File: config.mk
export PLATFORM = ihp-sg13g2
export DESIGN_NAME = clk_div_ce_multi
export DESIGN_NICKNAME = d
export VERILOG_FILES = /design/src/rtl/clk_div_ce_multi.sv
export SDC_FILE = /design/constraint.sdc
export NUM_CORES = 1
export LEC_CHECK = 0
export ABC_AREA = 1
export ABC_CLOCK_PERIOD_IN_PS = 1100
export BUFFER_PORTS_ARGS = -buffer_cell sg13g2_buf_4
export CORE_AREA = 20 20 130 133
export CTS_CLUSTER_DIAMETER = 50
export DETAILED_ROUTE_END_ITERATION = 7
export DIE_AREA = 0 0 150 153
export PLACE_DENSITY = 0.77
export SYNTH_ARGS = -nofsm -noshare
export SYNTH_HDL_FRONTEND = slang
export SYNTH_SLANG_ARGS = --single-unit
File: constraint.sdc
create_clock -name clk -period 1.1 [get_ports clk]
set_input_delay 0.055 -clock clk [delete_from_list [all_inputs] [get_ports clk]]
set_output_delay 0.055 -clock clk [all_outputs]
set_load 0.05 [all_outputs]
File: src/rtl/clk_div_ce_multi.sv
// Multi-channel programmable clock-enable generator: each channel pulses ce every
// active+1 clocks and toggles tgl on each pulse; divide values reload at terminal count.
module clk_div_ce_multi #(
  parameter int NCHAN       = 4,
  parameter int DIV_WIDTH   = 8,
  parameter int DEFAULT_DIV = 31
) (
  input  logic                 clk,
  input  logic                 rst_n,
  input  logic                 wr_en,
  input  logic [3:0]           wr_chan,
  input  logic [DIV_WIDTH-1:0] wr_div,
  input  logic                 sync,
  input  logic [NCHAN-1:0]     en,
  output logic [NCHAN-1:0]     ce,
  output logic [NCHAN-1:0]     tgl
);

  localparam logic [DIV_WIDTH-1:0] DEF_DIV = DIV_WIDTH'(DEFAULT_DIV);

  logic [DIV_WIDTH-1:0] cnt    [NCHAN];
  logic [DIV_WIDTH-1:0] shadow [NCHAN];
  logic [DIV_WIDTH-1:0] active [NCHAN];
  logic                 unused_active;

  // Shadow writes land with non-blocking semantics, so a reload on the same
  // edge always picks up the previous shadow value.
  always_ff @(posedge clk) begin
    if (!rst_n) begin
      for (int i = 0; i < NCHAN; i++) begin
        cnt[i]    <= DEF_DIV;
        shadow[i] <= DEF_DIV;
        active[i] <= DEF_DIV;
        ce[i]     <= 1'b0;
        tgl[i]    <= 1'b0;
      end
    end else begin
      for (int i = 0; i < NCHAN; i++) begin
        if (wr_en && (wr_chan == 4'(i)))
          shadow[i] <= wr_div;

        if (!en[i] || sync) begin
          cnt[i]    <= shadow[i];
          active[i] <= shadow[i];
          ce[i]     <= 1'b0;
        end else if (cnt[i] == '0) begin
          cnt[i]    <= shadow[i];
          active[i] <= shadow[i];
          ce[i]     <= 1'b1;
          tgl[i]    <= ~tgl[i];
        end else begin
          cnt[i] <= cnt[i] - 1'b1;
          ce[i]  <= 1'b0;
        end
      end
    end
  end

  // active[] records the period in force for debug visibility only.
  always_comb begin
    unused_active = 1'b0;
    for (int i = 0; i < NCHAN; i++)
      unused_active = unused_active ^ (^active[i]);
  end

endmodule

After elaboration in Yosys (flattened, before gate mapping)
Memories as Yosys holds them, arrays and structs flattened.
Cells that the tools add are included.
- memory bits (writable): 64
- word-level logic and storage cells: 132
- memories kept: 2
- output and inout bits: 8
- input port bits: 20
- bits in registers: 8
- memory list (memory ; depth ; bits a word ; read ports ; clocked after memory_dff ; wr ports ; RTL line ; text):
    cnt ; 4 ; 8 ; 4 ; 0 ; 4 ; 21 ; logic [DIV_WIDTH-1:0] cnt [NCHAN];
    shadow ; 4 ; 8 ; 4 ; 0 ; 4 ; 22 ; logic [DIV_WIDTH-1:0] shadow [NCHAN];
- add/sub/neg operators: 4
- reductions and logical operators: 21
- bitwise operators: 24
- muxes and demuxes: 73
- equality and inequality tests: 3
- operators by type and width (cell ; number):
    8-bit two-way mux ; 16
    1-bit two-way mux ; 57
    8-bit zero test ; 4
    8-bit by 1-bit subtractor with 8-bit output (second input constant) ; 4
    1-bit bitwise OR ; 16
    4-bit by 2-bit == test with 1-bit output (second input constant) ; 2
    1-bit NOT ; 8
    2-bit AND reduction ; 4
    4-bit by 1-bit == test with 1-bit output (second input constant) ; 1
    1-bit logical AND ; 4
    1-bit zero test ; 4
    4-bit zero test ; 1
    1-bit logical OR ; 4

Longest topological paths before layout
Gate-level depths: netlist (run 1).
- depth after elaboration: 8
- depth in mapped cells: 8
- gate-level depth less buffers: 8

Worst setup path before layout (run 1)
Ideal clock, no wire load.
- path type: register to register
- start point: memory cnt[0][1]
- end point: memory cnt[0][1]
- period minus slack after synthesis: 1048 ps
- library setup time: 127 ps
- required time: 973 ps
- arrival time: 920 ps
- cell stages (with the launch flop): 9
- setup slack: 52 ps
- path buffers: 1
- cells stage by stage: dfrbpq_1 > nor2_2 > nand4_1 > nor3_2 > nand2_1 > nand2_2 > buf_8 > nand2b_1 > o21ai_1
- RTL lines (item ; RTL line):
    from (decl) ; 21

==> results of run 1 <==
[what timing repair did]
action | CTS | global route
hold endpoints to repair | 36 | 2
setup endpoints to repair | 12 | 30
setup buffers | 6 | 14
hold buffers | 16 | 3
pin swaps | 6 | 14
gates resized for setup | 2 | 32
[report_power, final]
group,internal [mW],switching (mW)
Clock,1.12,0.712
Combinational,0.125,0.152
Sequential,3.41,0.0147
Total,4.65,0.878
[cells in the mapped netlist]
master,instances,share of area (%)
a22oi_1,6,1.0
nand3_1,16,2.3
nand2_2,5,0.87
nor2_1,56,6.5
dfrbpq_1,72,56
o21ai_1,23,3.3
buf_8,3,1.1
nor3_2,2,0.52
nor3_1,8,1.2
inv_1,51,4.4
and3_1,1,0.20
nand2b_1,12,1.7
buf_2,5,0.72
nor2_2,4,0.69
buf_1,5,0.58
xor2_1,3,0.69
a21oi_1,35,5.0
nand2_1,64,7.4
nand4_1,15,2.6
nor2b_1,6,0.87
tiehi,1,0.12
xnor2_1,9,2.1
[critical path: cells and delay by family, from the launching register on]
family / cells / cell delay (ns)
buf+inv: 1 / 0.09
compound gates: 1 / 0.07
simple gates: 6 / 0.62
flops: 1 / 0.19
[cells in the final DEF (no fill, tap or decap)]
master | netlist | final
dlygate4sd3_1 | 0 | 19
buf_4 | 0 | 28
tiehi | 1 | 72
nand3_1 | 16 | 16
nand2_1 | 64 | 61
xor2_1 | 3 | 3
a21oi_1 | 35 | 31
a21oi_2 | 0 | 4
dfrbpq_2 | 0 | 7
buf_1 | 5 | 47
nor3_1 | 8 | 5
a22oi_1 | 6 | 6
nand2_2 | 5 | 8
nor2b_2 | 0 | 1
and3_1 | 1 | 1
nand2b_1 | 12 | 12
nor2b_1 | 6 | 5
nor3_2 | 2 | 5
inv_1 | 51 | 54
nor2_1 | 56 | 51
nand4_1 | 15 | 15
o21ai_1 | 23 | 23
buf_8 | 3 | 20
xnor2_1 | 9 | 9
buf_2 | 5 | 4
dfrbpq_1 | 72 | 65
nor2_2 | 4 | 9
inv_2 | 0 | 5
[through the flow]
step            TNS (ns)  power [mW]  utilization, %  hold WS (ns)  cells
2_1_floorplan          0       3.581               -        0.1626    473
3_3_place_gp           0       3.657           61.06        0.2437    523
3_5_place_dp     -0.4770       3.664           61.06        0.2453    523
4_1_cts                0       5.528           67.36     0.0002970    570
5_1_grt           -1.219       5.698           69.68      -0.01180    586
6_report       -0.004732       5.531           69.68      0.009233    586
[cells by family after synthesis]
group | count (synthesis) | share of synthesized area [%]
simple gates | 189 | 24.78
compound gates | 64 | 9.402
buf+inv | 64 | 6.838
other cells | 1 | 0.1154
xor+xnor | 12 | 2.770
flops | 72 | 56.09
[flip-flops by register name (all words and copies together) (netlist names)]
signal	cells
tgl	4
ce	4
cnt	32
shadow	32
[routing by layer]
metal / track usage (%) / share of wire, % / up-vias / wire length, um
Metal4: 0 / 1.7 / 0 / 186
Metal2: 17.66 / 59 / 1297 / 6596
Metal1: - / - / 1643 / -
Metal5: 0 / 0 / - / 0
Metal3: 9.909 / 39 / 51 / 4407
[layout make-up]
cell class | count | area (um2) | share of cell area, %
Clock buffer | 17 | 391.9 | 4.689
Clock inverter | 8 | 43.55 | 0.5209
Inverter | 51 | 286.7 | 3.430
Multi-Input combinational cell | 265 | 2400 | 28.72
Sequential cell | 72 | 3540 | 42.35
Tie cell | 72 | 522.5 | 6.251
Timing Repair Buffer | 101 | 1174 | 14.04
[worst max-delay path by stage]
stage | startpoint | to | slack [ns] | cells after the start
after floorplan | cnt[0][1] | cnt[0][1] | 0.05 | 8
after global placement | cnt[3][0] | cnt[3][2] | 0.03 | 7
after detailed placement | cnt[3][0] | cnt[3][3] | -0.07 | 7
after CTS | cnt[1][0] | cnt[1][3] | 0.006 | 8
after global routing | cnt[2][1] | cnt[2][7] | -0.11 | 8
final | cnt[2][1] | cnt[2][7] | -0.005 | 8
==> impl_metrics.py, run 1 <==
metrics = {
    "outcome": {
        "status": "finished, violations left",
        "violations": "fanout limit, setup timing",
    },
    "worst_setup_path": {
        "slowest_stage": "dfrbpq_2",
        "reg2reg_from": "cnt[2][1]",
        "path_cells": "nor2_2 -> nand3_1 -> nor3_2 -> nand3_1 -> nand2_2 -> buf_1 -> nand2_1 -> a21oi_1",
        "worst_path_largest_cell_delay_ns": 0.19,
        "crit_type": "reg2reg",
        "crit_arrival_ns": 1.31,
        "startpoint_type": "flop",
        "reg2reg_depth": 8,
        "path_common_cell": "nand3_1",
        "r2r_slack_ns": -0.005,
        "r2r_end": "cnt[2][7]",
        "required_ns": 1.30,
        "end_kind": "flop",
        "crit_path_max_fanout": 4,
    },
    "die": {
        "die_h_um": 153,
        "taps": 0,
        "start_util_pct": 52.42,
        "coreArea_um2": 12000,
        "core.rowCount": 29,
        "die_width_um": 150,
        "ios": 28,
        "dieArea_um2": 22950,
    },
    "worst_hold_path": {
        "hold_path.startpoint": "wr_chan[3]",
        "min_path_type": "in2reg",
        "hold_depth": 4,
        "whs_endpoint": "shadow[0][5]",
    },
    "sta": {
        "final_hold_viol_count": 0,
        "worstMarginPinSlew_ns": 0.2936,
        "period_share_pct": 100.4,
        "setup_violations": 1,
        "slew_headroom_pct": 88.29,
        "fin_ws_ns": -0.004732,
        "skew_ns": 0.005814,
        "rsz0062_at_grt": "true",
        "fanout_violations": 1,
        "final_max_slew_viol_count": 0,
        "max_freq_mhz": 905.2,
        "layout_min_cycle_time_ns": 1.105,
    },
    "logic_synthesis": {
        "syn_area_per_cell_um2": 15.64,
        "yosys_warnings": 1,
        "ys_types": 22,
        "syn_area_um2": 6289,
        "seq_area_frac_synth_pct": 56.09,
        "netlist_instances": 402,
        "synth-seq-cells": 72,
    },
    "placement": {
        "placed_area_um2": 7325,
        "portBuffers": 27,
        "post-place-ws_ns": -0.06956,
        "dpl.hpwl_um": 8016,
        "place_congestion": 0.5095,
    },
    "clocking": {
        "cts.sinks": 72,
        "cts-root-buf": "buf_4",
        "clk_path_buf_depth": 2,
        "htreeDepth": 4,
        "cts_tree": "done",
        "cts_made_buffers": 17,
        "clk_latency_ns": 0.34,
        "clkTransAtPathRegs_ns": 0.03,
    },
    "route": {
        "drt-total-wl_um": 11190,
        "via_per_inst": 5.104,
        "wire_per_inst_um": 19.10,
        "drc_errors": 0,
        "antenna_left": 0,
        "vias": 2991,
        "drt-initial-drc-count": 148,
        "first_pass_iters": 4,
    },
    "power": {
        "vdd_drop_max_mv": 11.00,
        "p_leak_nw": 280.7,
        "power_density_nw_per_um2": 661.7,
    },
    "cells_and_area": {
        "fillers": 575,
        "final_area_um2": 8359,
        "layout-drive-gt1-share_pct": 15.53,
        "nets": 600,
        "area_delta_synth_final_pct": 32.92,
        "n_antenna_cell": 0,
    },
    "global_routing": {
        "grt_pass1_wl_um": 17240,
        "grt_max_degree": 17,
        "gr-total-overflow": 0,
        "antenna_found_initial": 0,
        "track_usage_pct": 6.692,
        "grt_pass1_vias": 2951,
    },
    "run": {
        "drv_cap": 0,
    },
}
Note: power is estimated with default switching activity, not from simulation.
==> run 2: changes to the inputs <==
==> config.mk (replaced) <==
export PLATFORM = ihp-sg13g2
export DESIGN_NAME = clk_div_ce_multi
export DESIGN_NICKNAME = d
export VERILOG_FILES = /design/src/rtl/clk_div_ce_multi.sv
export SDC_FILE = /design/constraint.sdc
export NUM_CORES = 1
export LEC_CHECK = 0
export ABC_AREA = 1
export ABC_CLOCK_PERIOD_IN_PS = 1200
export BUFFER_PORTS_ARGS = -buffer_cell sg13g2_buf_4
export CORE_AREA = 20 20 125 128
export CTS_CLUSTER_DIAMETER = 50
export DETAILED_ROUTE_END_ITERATION = 7
export DIE_AREA = 0 0 145 148
export PLACE_DENSITY = 0.8
export SYNTH_ARGS = -nofsm -noshare
export SYNTH_HDL_FRONTEND = slang
export SYNTH_SLANG_ARGS = --single-unit
==> constraint.sdc (replaced) <==
create_clock -name clk -period 1.2 [get_ports clk]
set_input_delay 0.06 -clock clk [delete_from_list [all_inputs] [get_ports clk]]
set_output_delay 0.06 -clock clk [all_outputs]
set_load 0.05 [all_outputs]
==> run 2 against run 1 <==
  * The run ends with fanout limit unresolved
  * Sequential power decreased by 8.2%
  * Non-clock buffer count decreased by 15
  * Cell area decreased by 3.5%
  * Fmax decreased by 3.2%
  * First-iteration DRC count increased by 29%
  * Clock skew decreased by 0.0039 ns
  * Register-to-register slack improved by 0.06 ns
  * Final cell count decreased by 2.6%
  * Sequential share of layout area increased by 1.4 points
  * Largest cell class unchanged
  * Largest power group unchanged
==> impl_metrics.py, run 2 (synthesized netlist as in run 1, its figures left out) <==
metrics = {
    "power": {
        "p_leak_nw": 216.4,
        "combPwrFrac_pct": 4.6,
        "power_frac_clock_pct": 33.1,
        "power_frac_seq_pct": 62.3,
        "p_sw_mw": 0.7924,
        "power.total_mw": 5.035,
        "vdd_drop_max_mv": 10.77,
        "power_density_nw_per_um2": 624.0,
        "p_int_mw": 4.242,
        "switching_share_pct": 15.74,
    },
    "clocking": {
        "cts-root-buf": "buf_4",
        "cts.sinks": 72,
        "cts_tree": "done",
        "clk_path_buf_depth": 2,
        "cts_made_buffers": 17,
        "clk_latency_ns": 0.33,
        "clkTransAtPathRegs_ns": 0.03,
        "htreeDepth": 4,
    },
    "placement": {
        "portBuffers": 27,
        "place_congestion": 0.5172,
        "dpl.hpwl_um": 8032,
    },
    "die": {
        "ios": 28,
        "taps": 0,
        "dieArea_um2": 21460,
        "coreArea_um2": 10680,
        "die_width_um": 145,
        "core.rowCount": 27,
        "die_h_um": 148,
        "start_util_pct": 58.89,
    },
    "outcome": {
        "status": "finished, violations left",
        "violations": "fanout limit",
    },
    "sta": {
        "final_max_slew_viol_count": 0,
        "skew_ns": 0.001953,
        "period_share_pct": 95.11,
        "fanout_violations": 1,
        "setup_violations": 0,
        "setup_tns_ns": 0,
        "worstMarginPinSlew_ns": 0.3591,
        "max_freq_mhz": 876.2,
        "final_hold_viol_count": 0,
        "layout_min_cycle_time_ns": 1.141,
        "slew_headroom_pct": 85.68,
    },
    "route": {
        "via_per_inst": 5.263,
        "drt-total-wl_um": 11020,
        "drc_errors": 0,
        "drt-initial-drc-count": 191,
        "vias": 3005,
        "wire_per_inst_um": 19.30,
        "antenna_left": 0,
        "first_pass_iters": 4,
    },
    "worst_setup_path": {
        "crit_family": "simple AND/OR/NAND/NOR gates",
        "startpoint_type": "flop",
        "worst_path_largest_cell_delay_ns": 0.21,
        "r2r_end": "cnt[1][0]",
        "r2r_slack_ns": 0.06,
        "path_cells": "nor2_2 -> nand3_1 -> nor3_2 -> nand3_1 -> nand2_2 -> buf_8 -> nand2b_1 -> o21ai_1",
        "reg2reg_depth": 8,
        "critPathLaunch": "cnt[1][0]",
        "slowest_stage": "dfrbpq_1",
        "crit_arrival_ns": 1.35,
        "path_common_cell": "nand3_1",
        "end_kind": "flop",
        "cp-endpoint": "cnt[1][0]",
        "crit_path_max_fanout": 8,
        "reg2reg_from": "cnt[1][0]",
        "required_ns": 1.41,
        "cp.depth": 8,
        "cp_num_buf_inv": 1,
        "crit_type": "reg2reg",
    },
    "cells_and_area": {
        "n_antenna_cell": 0,
        "layout-drive-gt1-share_pct": 11.21,
        "area_delta_synth_final_pct": 28.30,
        "fillers": 455,
        "mostFrequentLayoutCell": "tiehi",
        "nets": 585,
        "reg_top3": "cnt: 32 flops, shadow: 32 flops",
        "mostFrequentLayoutCells": "tiehi (72), dfrbpq_1 (71), nand2_1 (63)",
    },
    "global_routing": {
        "grt_pass1_wl_um": 17270,
        "grt_max_degree": 17,
        "track_usage_pct": 7.176,
        "grt_pass1_vias": 2839,
        "antenna_found_initial": 0,
        "gr-total-overflow": 0,
    },
    "worst_hold_path": {
        "min_path_type": "in2reg",
    },
    "run": {
        "drv_cap": 0,
    },
}
## run 2: timing repair
| item | 4_1_cts | 5_1_grt |
|---|---|---|
| setup endpoints to repair | 5 | 24 |
| hold endpoints to repair | 26 | 0 |
| hold buffers | 13 | 0 |
| gates resized for setup | 0 | 5 |
| pin swaps | 1 | 12 |
| setup buffers | 1 | 15 |
## run 2: power by group through the flow
stage,logic (mW),clock network [mW],registers [mW]
after detailed placement,0.194,0,3.17
final,0.231,1.67,3.14
after global placement,0.189,0,3.16
after CTS,0.221,1.69,3.14
after global routing,0.257,1.78,3.14
after floorplan,0.121,0,3.16
## run 2: layout make-up
class | instances | area [um2] | share of cell area (%)
Sequential cell | 72 | 3529 | 43.74
Tie cell | 72 | 522.5 | 6.476
Clock buffer | 17 | 391.9 | 4.857
Timing Repair Buffer | 86 | 961.6 | 11.92
Multi-Input combinational cell | 265 | 2342 | 29.03
Inverter | 51 | 277.6 | 3.441
Clock inverter | 8 | 43.55 | 0.5397
## run 2: stage by stage
| step | setup WS, ns | cell area [um2] | hold WS, ns | utilization [%] | std cells |
|---|---|---|---|---|---|
| final | 0.05867 | 8069 | 0.01090 | 75.55 | 571 |
| after global routing | -0.05894 | 8069 | 0.002220 | 75.55 | 571 |
| after CTS | 0.008402 | 7938 | 0.007418 | 74.33 | 556 |
| after detailed placement | -0.03665 | 7283 | 0.2460 | 68.20 | 517 |
| after global placement | 0.04836 | 7283 | 0.2414 | 68.20 | 517 |
| after floorplan | 0.1524 | 6804 | 0.1676 | - | 473 |
## run 2: metal layers
metal / global-route usage, % / vias up / wire (um) / share of wire (%)
Metal5: 0 / - / 0 / 0
Metal4: 0 / 0 / 479 / 4.3
Metal3: 10.06 / 84 / 4250 / 39
Metal2: 20.00 / 1309 / 6289 / 57
Metal1: - / 1612 / - / -
## run 2: worst min path at each step
stage / slack [ns] / cells after the start / end / startpoint
3_3_place_gp: 0.24 / 3 / shadow[0][7] / wr_div[7]
5_1_grt: 0.002 / 4 / ce[0] / en[0]
4_1_cts: 0.007 / 4 / ce[0] / en[0]
6_report: 0.01 / 3 / shadow[1][5] / wr_div[5]
3_5_place_dp: 0.25 / 3 / shadow[0][6] / wr_div[6]
2_1_floorplan: 0.17 / 2 / shadow[3][0] / wr_div[0]
## run 2: tightest hold or removal path: cells and delay by family
family,cells,cell delay (ns)
buffers and inverters,2,0.17
AOI/OAI and AO/OA,1,0.09
==> run 3: changes to the inputs <==
--- a/config.mk
+++ b/config.mk
@@ -13,6 +13,7 @@
 export DETAILED_ROUTE_END_ITERATION = 7
 export DIE_AREA = 0 0 145 148
 export PLACE_DENSITY = 0.8
+export REMOVE_ABC_BUFFERS = 1
 export SYNTH_ARGS = -nofsm -noshare
 export SYNTH_HDL_FRONTEND = slang
 export SYNTH_SLANG_ARGS = --single-unit
==> run 3 against run 2 <==
  * The run still ends with fanout limit unresolved
  * Critical path depth is the same
  * First-iteration DRC count shrank 27%
  * Sequential power is essentially flat
  * Die area is the same
  * Flip-flop and latch count is the same
  * Combinational power is essentially flat
  * Global-route usage shrank 0.056 points
  * Clock-buffer cell count is the same
  * Fmax is essentially flat
  * Worst hold slack lost 0.0016 ns
  * Via count shrank 1.0%
  * Power is essentially flat
  * Critical endpoint is now shadow[0][1]
  * Highest routed layer is now Metal5
==> impl_metrics.py, run 3 (synthesized netlist as in run 1, its figures left out) <==
metrics = {
    "worst_setup_path": {
        "startpoint_type": "input port",
        "crit_type": "in2reg",
        "slowest_stage": "dlygate4sd3_1",
        "path_cells": "dlygate4sd3_1 -> buf_4 -> inv_1 -> nor3_1 -> nand2_2 -> buf_1 -> nor2_1 -> a21oi_1",
        "crit_family": "buffers and inverters",
        "crit_arrival_ns": 1.34,
        "crit_path_max_fanout": 8,
        "worst_path_largest_cell_delay_ns": 0.35,
        "end_kind": "flop",
        "cp_num_buf_inv": 4,
        "required_ns": 1.40,
    },
    "sta": {
        "final_max_slew_viol_count": 0,
        "layout_min_cycle_time_ns": 1.142,
        "fanout_violations": 1,
        "period_share_pct": 95.20,
        "setup_violations": 0,
        "worstMarginPinSlew_ns": 0.3235,
        "final_hold_viol_count": 0,
        "fin_ws_ns": 0.05764,
        "slew_headroom_pct": 87.10,
        "skew_ns": 0.003824,
        "max_freq_mhz": 875.4,
        "hold_ws_ns": 0.009260,
        "setup_tns_ns": 0,
        "rsz0062_at_grt": "true",
    },
    "outcome": {
        "status": "finished, violations left",
        "violations": "fanout limit",
    },
    "cells_and_area": {
        "multi_input_area_um2": 2346,
        "final_area_um2": 8123,
        "reg_top3": "cnt: 32 flops, shadow: 32 flops",
        "n_antenna_cell": 0,
        "regArea_um2": 3534,
        "fin_cells": 575,
        "fillers": 478,
        "mostFrequentLayoutCell": "tiehi",
        "layout-drive-gt1-share_pct": 12.00,
        "area_delta_synth_final_pct": 29.17,
        "nets": 589,
        "mostFrequentLayoutCells": "tiehi (72), dfrbpq_1 (68), nand2_1 (63)",
        "final_util_pct": 76.06,
    },
    "worst_hold_path": {
        "min_path_type": "in2reg",
    },
    "die": {
        "start_util_pct": 58.89,
        "core.rowCount": 27,
        "ios": 28,
        "die_h_um": 148,
        "die_width_um": 145,
        "taps": 0,
        "coreArea_um2": 10680,
        "dieArea_um2": 21460,
    },
    "clocking": {
        "clkTransAtPathRegs_ns": 0.03,
        "cts-root-buf": "buf_4",
        "cts_tree": "done",
        "cts_made_buffers": 17,
        "clk_latency_ns": 0.33,
        "clk_path_buf_depth": 2,
        "htreeDepth": 4,
        "cts.sinks": 72,
    },
    "run": {
        "drv_cap": 0,
    },
    "route": {
        "via_per_inst": 5.172,
        "antenna_left": 0,
        "first_pass_iters": 4,
        "drc_errors": 0,
        "drt-total-wl_um": 10880,
        "vias": 2974,
        "drt-initial-drc-count": 140,
        "wire_per_inst_um": 18.93,
    },
    "global_routing": {
        "busiest_layer": "Metal2",
        "use_metal4_pct": 0,
        "metal3_usage_pct": 10.84,
        "grt_max_degree": 17,
        "antenna_found_initial": 0,
        "metal2_usage_pct": 18.68,
        "grt_pass1_wl_um": 17240,
        "track_usage_pct": 7.120,
        "grt_pass1_vias": 2892,
        "gr-total-overflow": 0,
    },
    "placement": {
        "placed_area_um2": 7270,
        "portBuffers": 27,
        "dpl.hpwl_um": 7681,
        "dpl.cell_count": 517,
        "post-place-ws_ns": 0.02354,
        "place_congestion": 0.5350,
    },
    "power": {
        "power_density_nw_per_um2": 619.9,
        "power.total_mw": 5.035,
        "p_leak_nw": 209.6,
        "vdd_drop_max_mv": 7.659,
    },
}
## run 3: cell type report
| cell class | instances | area share (%) |
|---|---|---|
| Clock inverter | 8 | 0.5361 |
| Tie cell | 72 | 6.433 |
| Sequential cell | 72 | 43.51 |
| Multi-Input combinational cell | 265 | 28.88 |
| Timing Repair Buffer | 90 | 12.37 |
| Clock buffer | 17 | 4.825 |
| Inverter | 51 | 3.440 |
## run 3: layer usage
| metal | wire length (um) | part of all wire (%) |
|---|---|---|
| Metal4 | 321 | 2.9 |
| Metal2 | 5980 | 55 |
| Metal5 | 30 | 0.28 |
| Metal3 | 4550 | 42 |
## run 3: worst register-to-register path: stages (launching register included)
cell	delay (ns)
dfrbpq_1	0.20
nor2_2	0.11
nand4_1	0.11
buf_2	0.11
nor3_2	0.13
buf_2	0.12
nand3_1	0.09
nor2b_1	0.10
nor2_1	0.05
## run 3: timing repair
item | in CTS | in global routing
gates resized for setup | 1 | 11
endpoints found under the setup margin | 2 | 25
hold buffers | 13 | 0
pin swaps | 0 | 9
gates cloned | 0 | 0
hold endpoints to repair | 27 | 0
setup buffers | 0 | 21
## run 3: power by group
group / internal, mW / switching, mW
logic: 0.0975 / 0.133
registers: 3.12 / 0.0146
clock network: 1.02 / 0.643
total: 4.24 / 0.790
## run 3: worst paths after layout
| check | from | to | slack [ns] | depth (start not counted) |
|---|---|---|---|---|
| min reg2reg | shadow[1][6] | shadow[1][6] | 0.29 | 2 |
| max reg2reg | cnt[3][0] | tgl[3] | 0.06 | 8 |
| max | rst_n | shadow[0][1] | 0.06 | 8 |
| min | wr_chan[1] | shadow[0][4] | 0.009 | 4 |
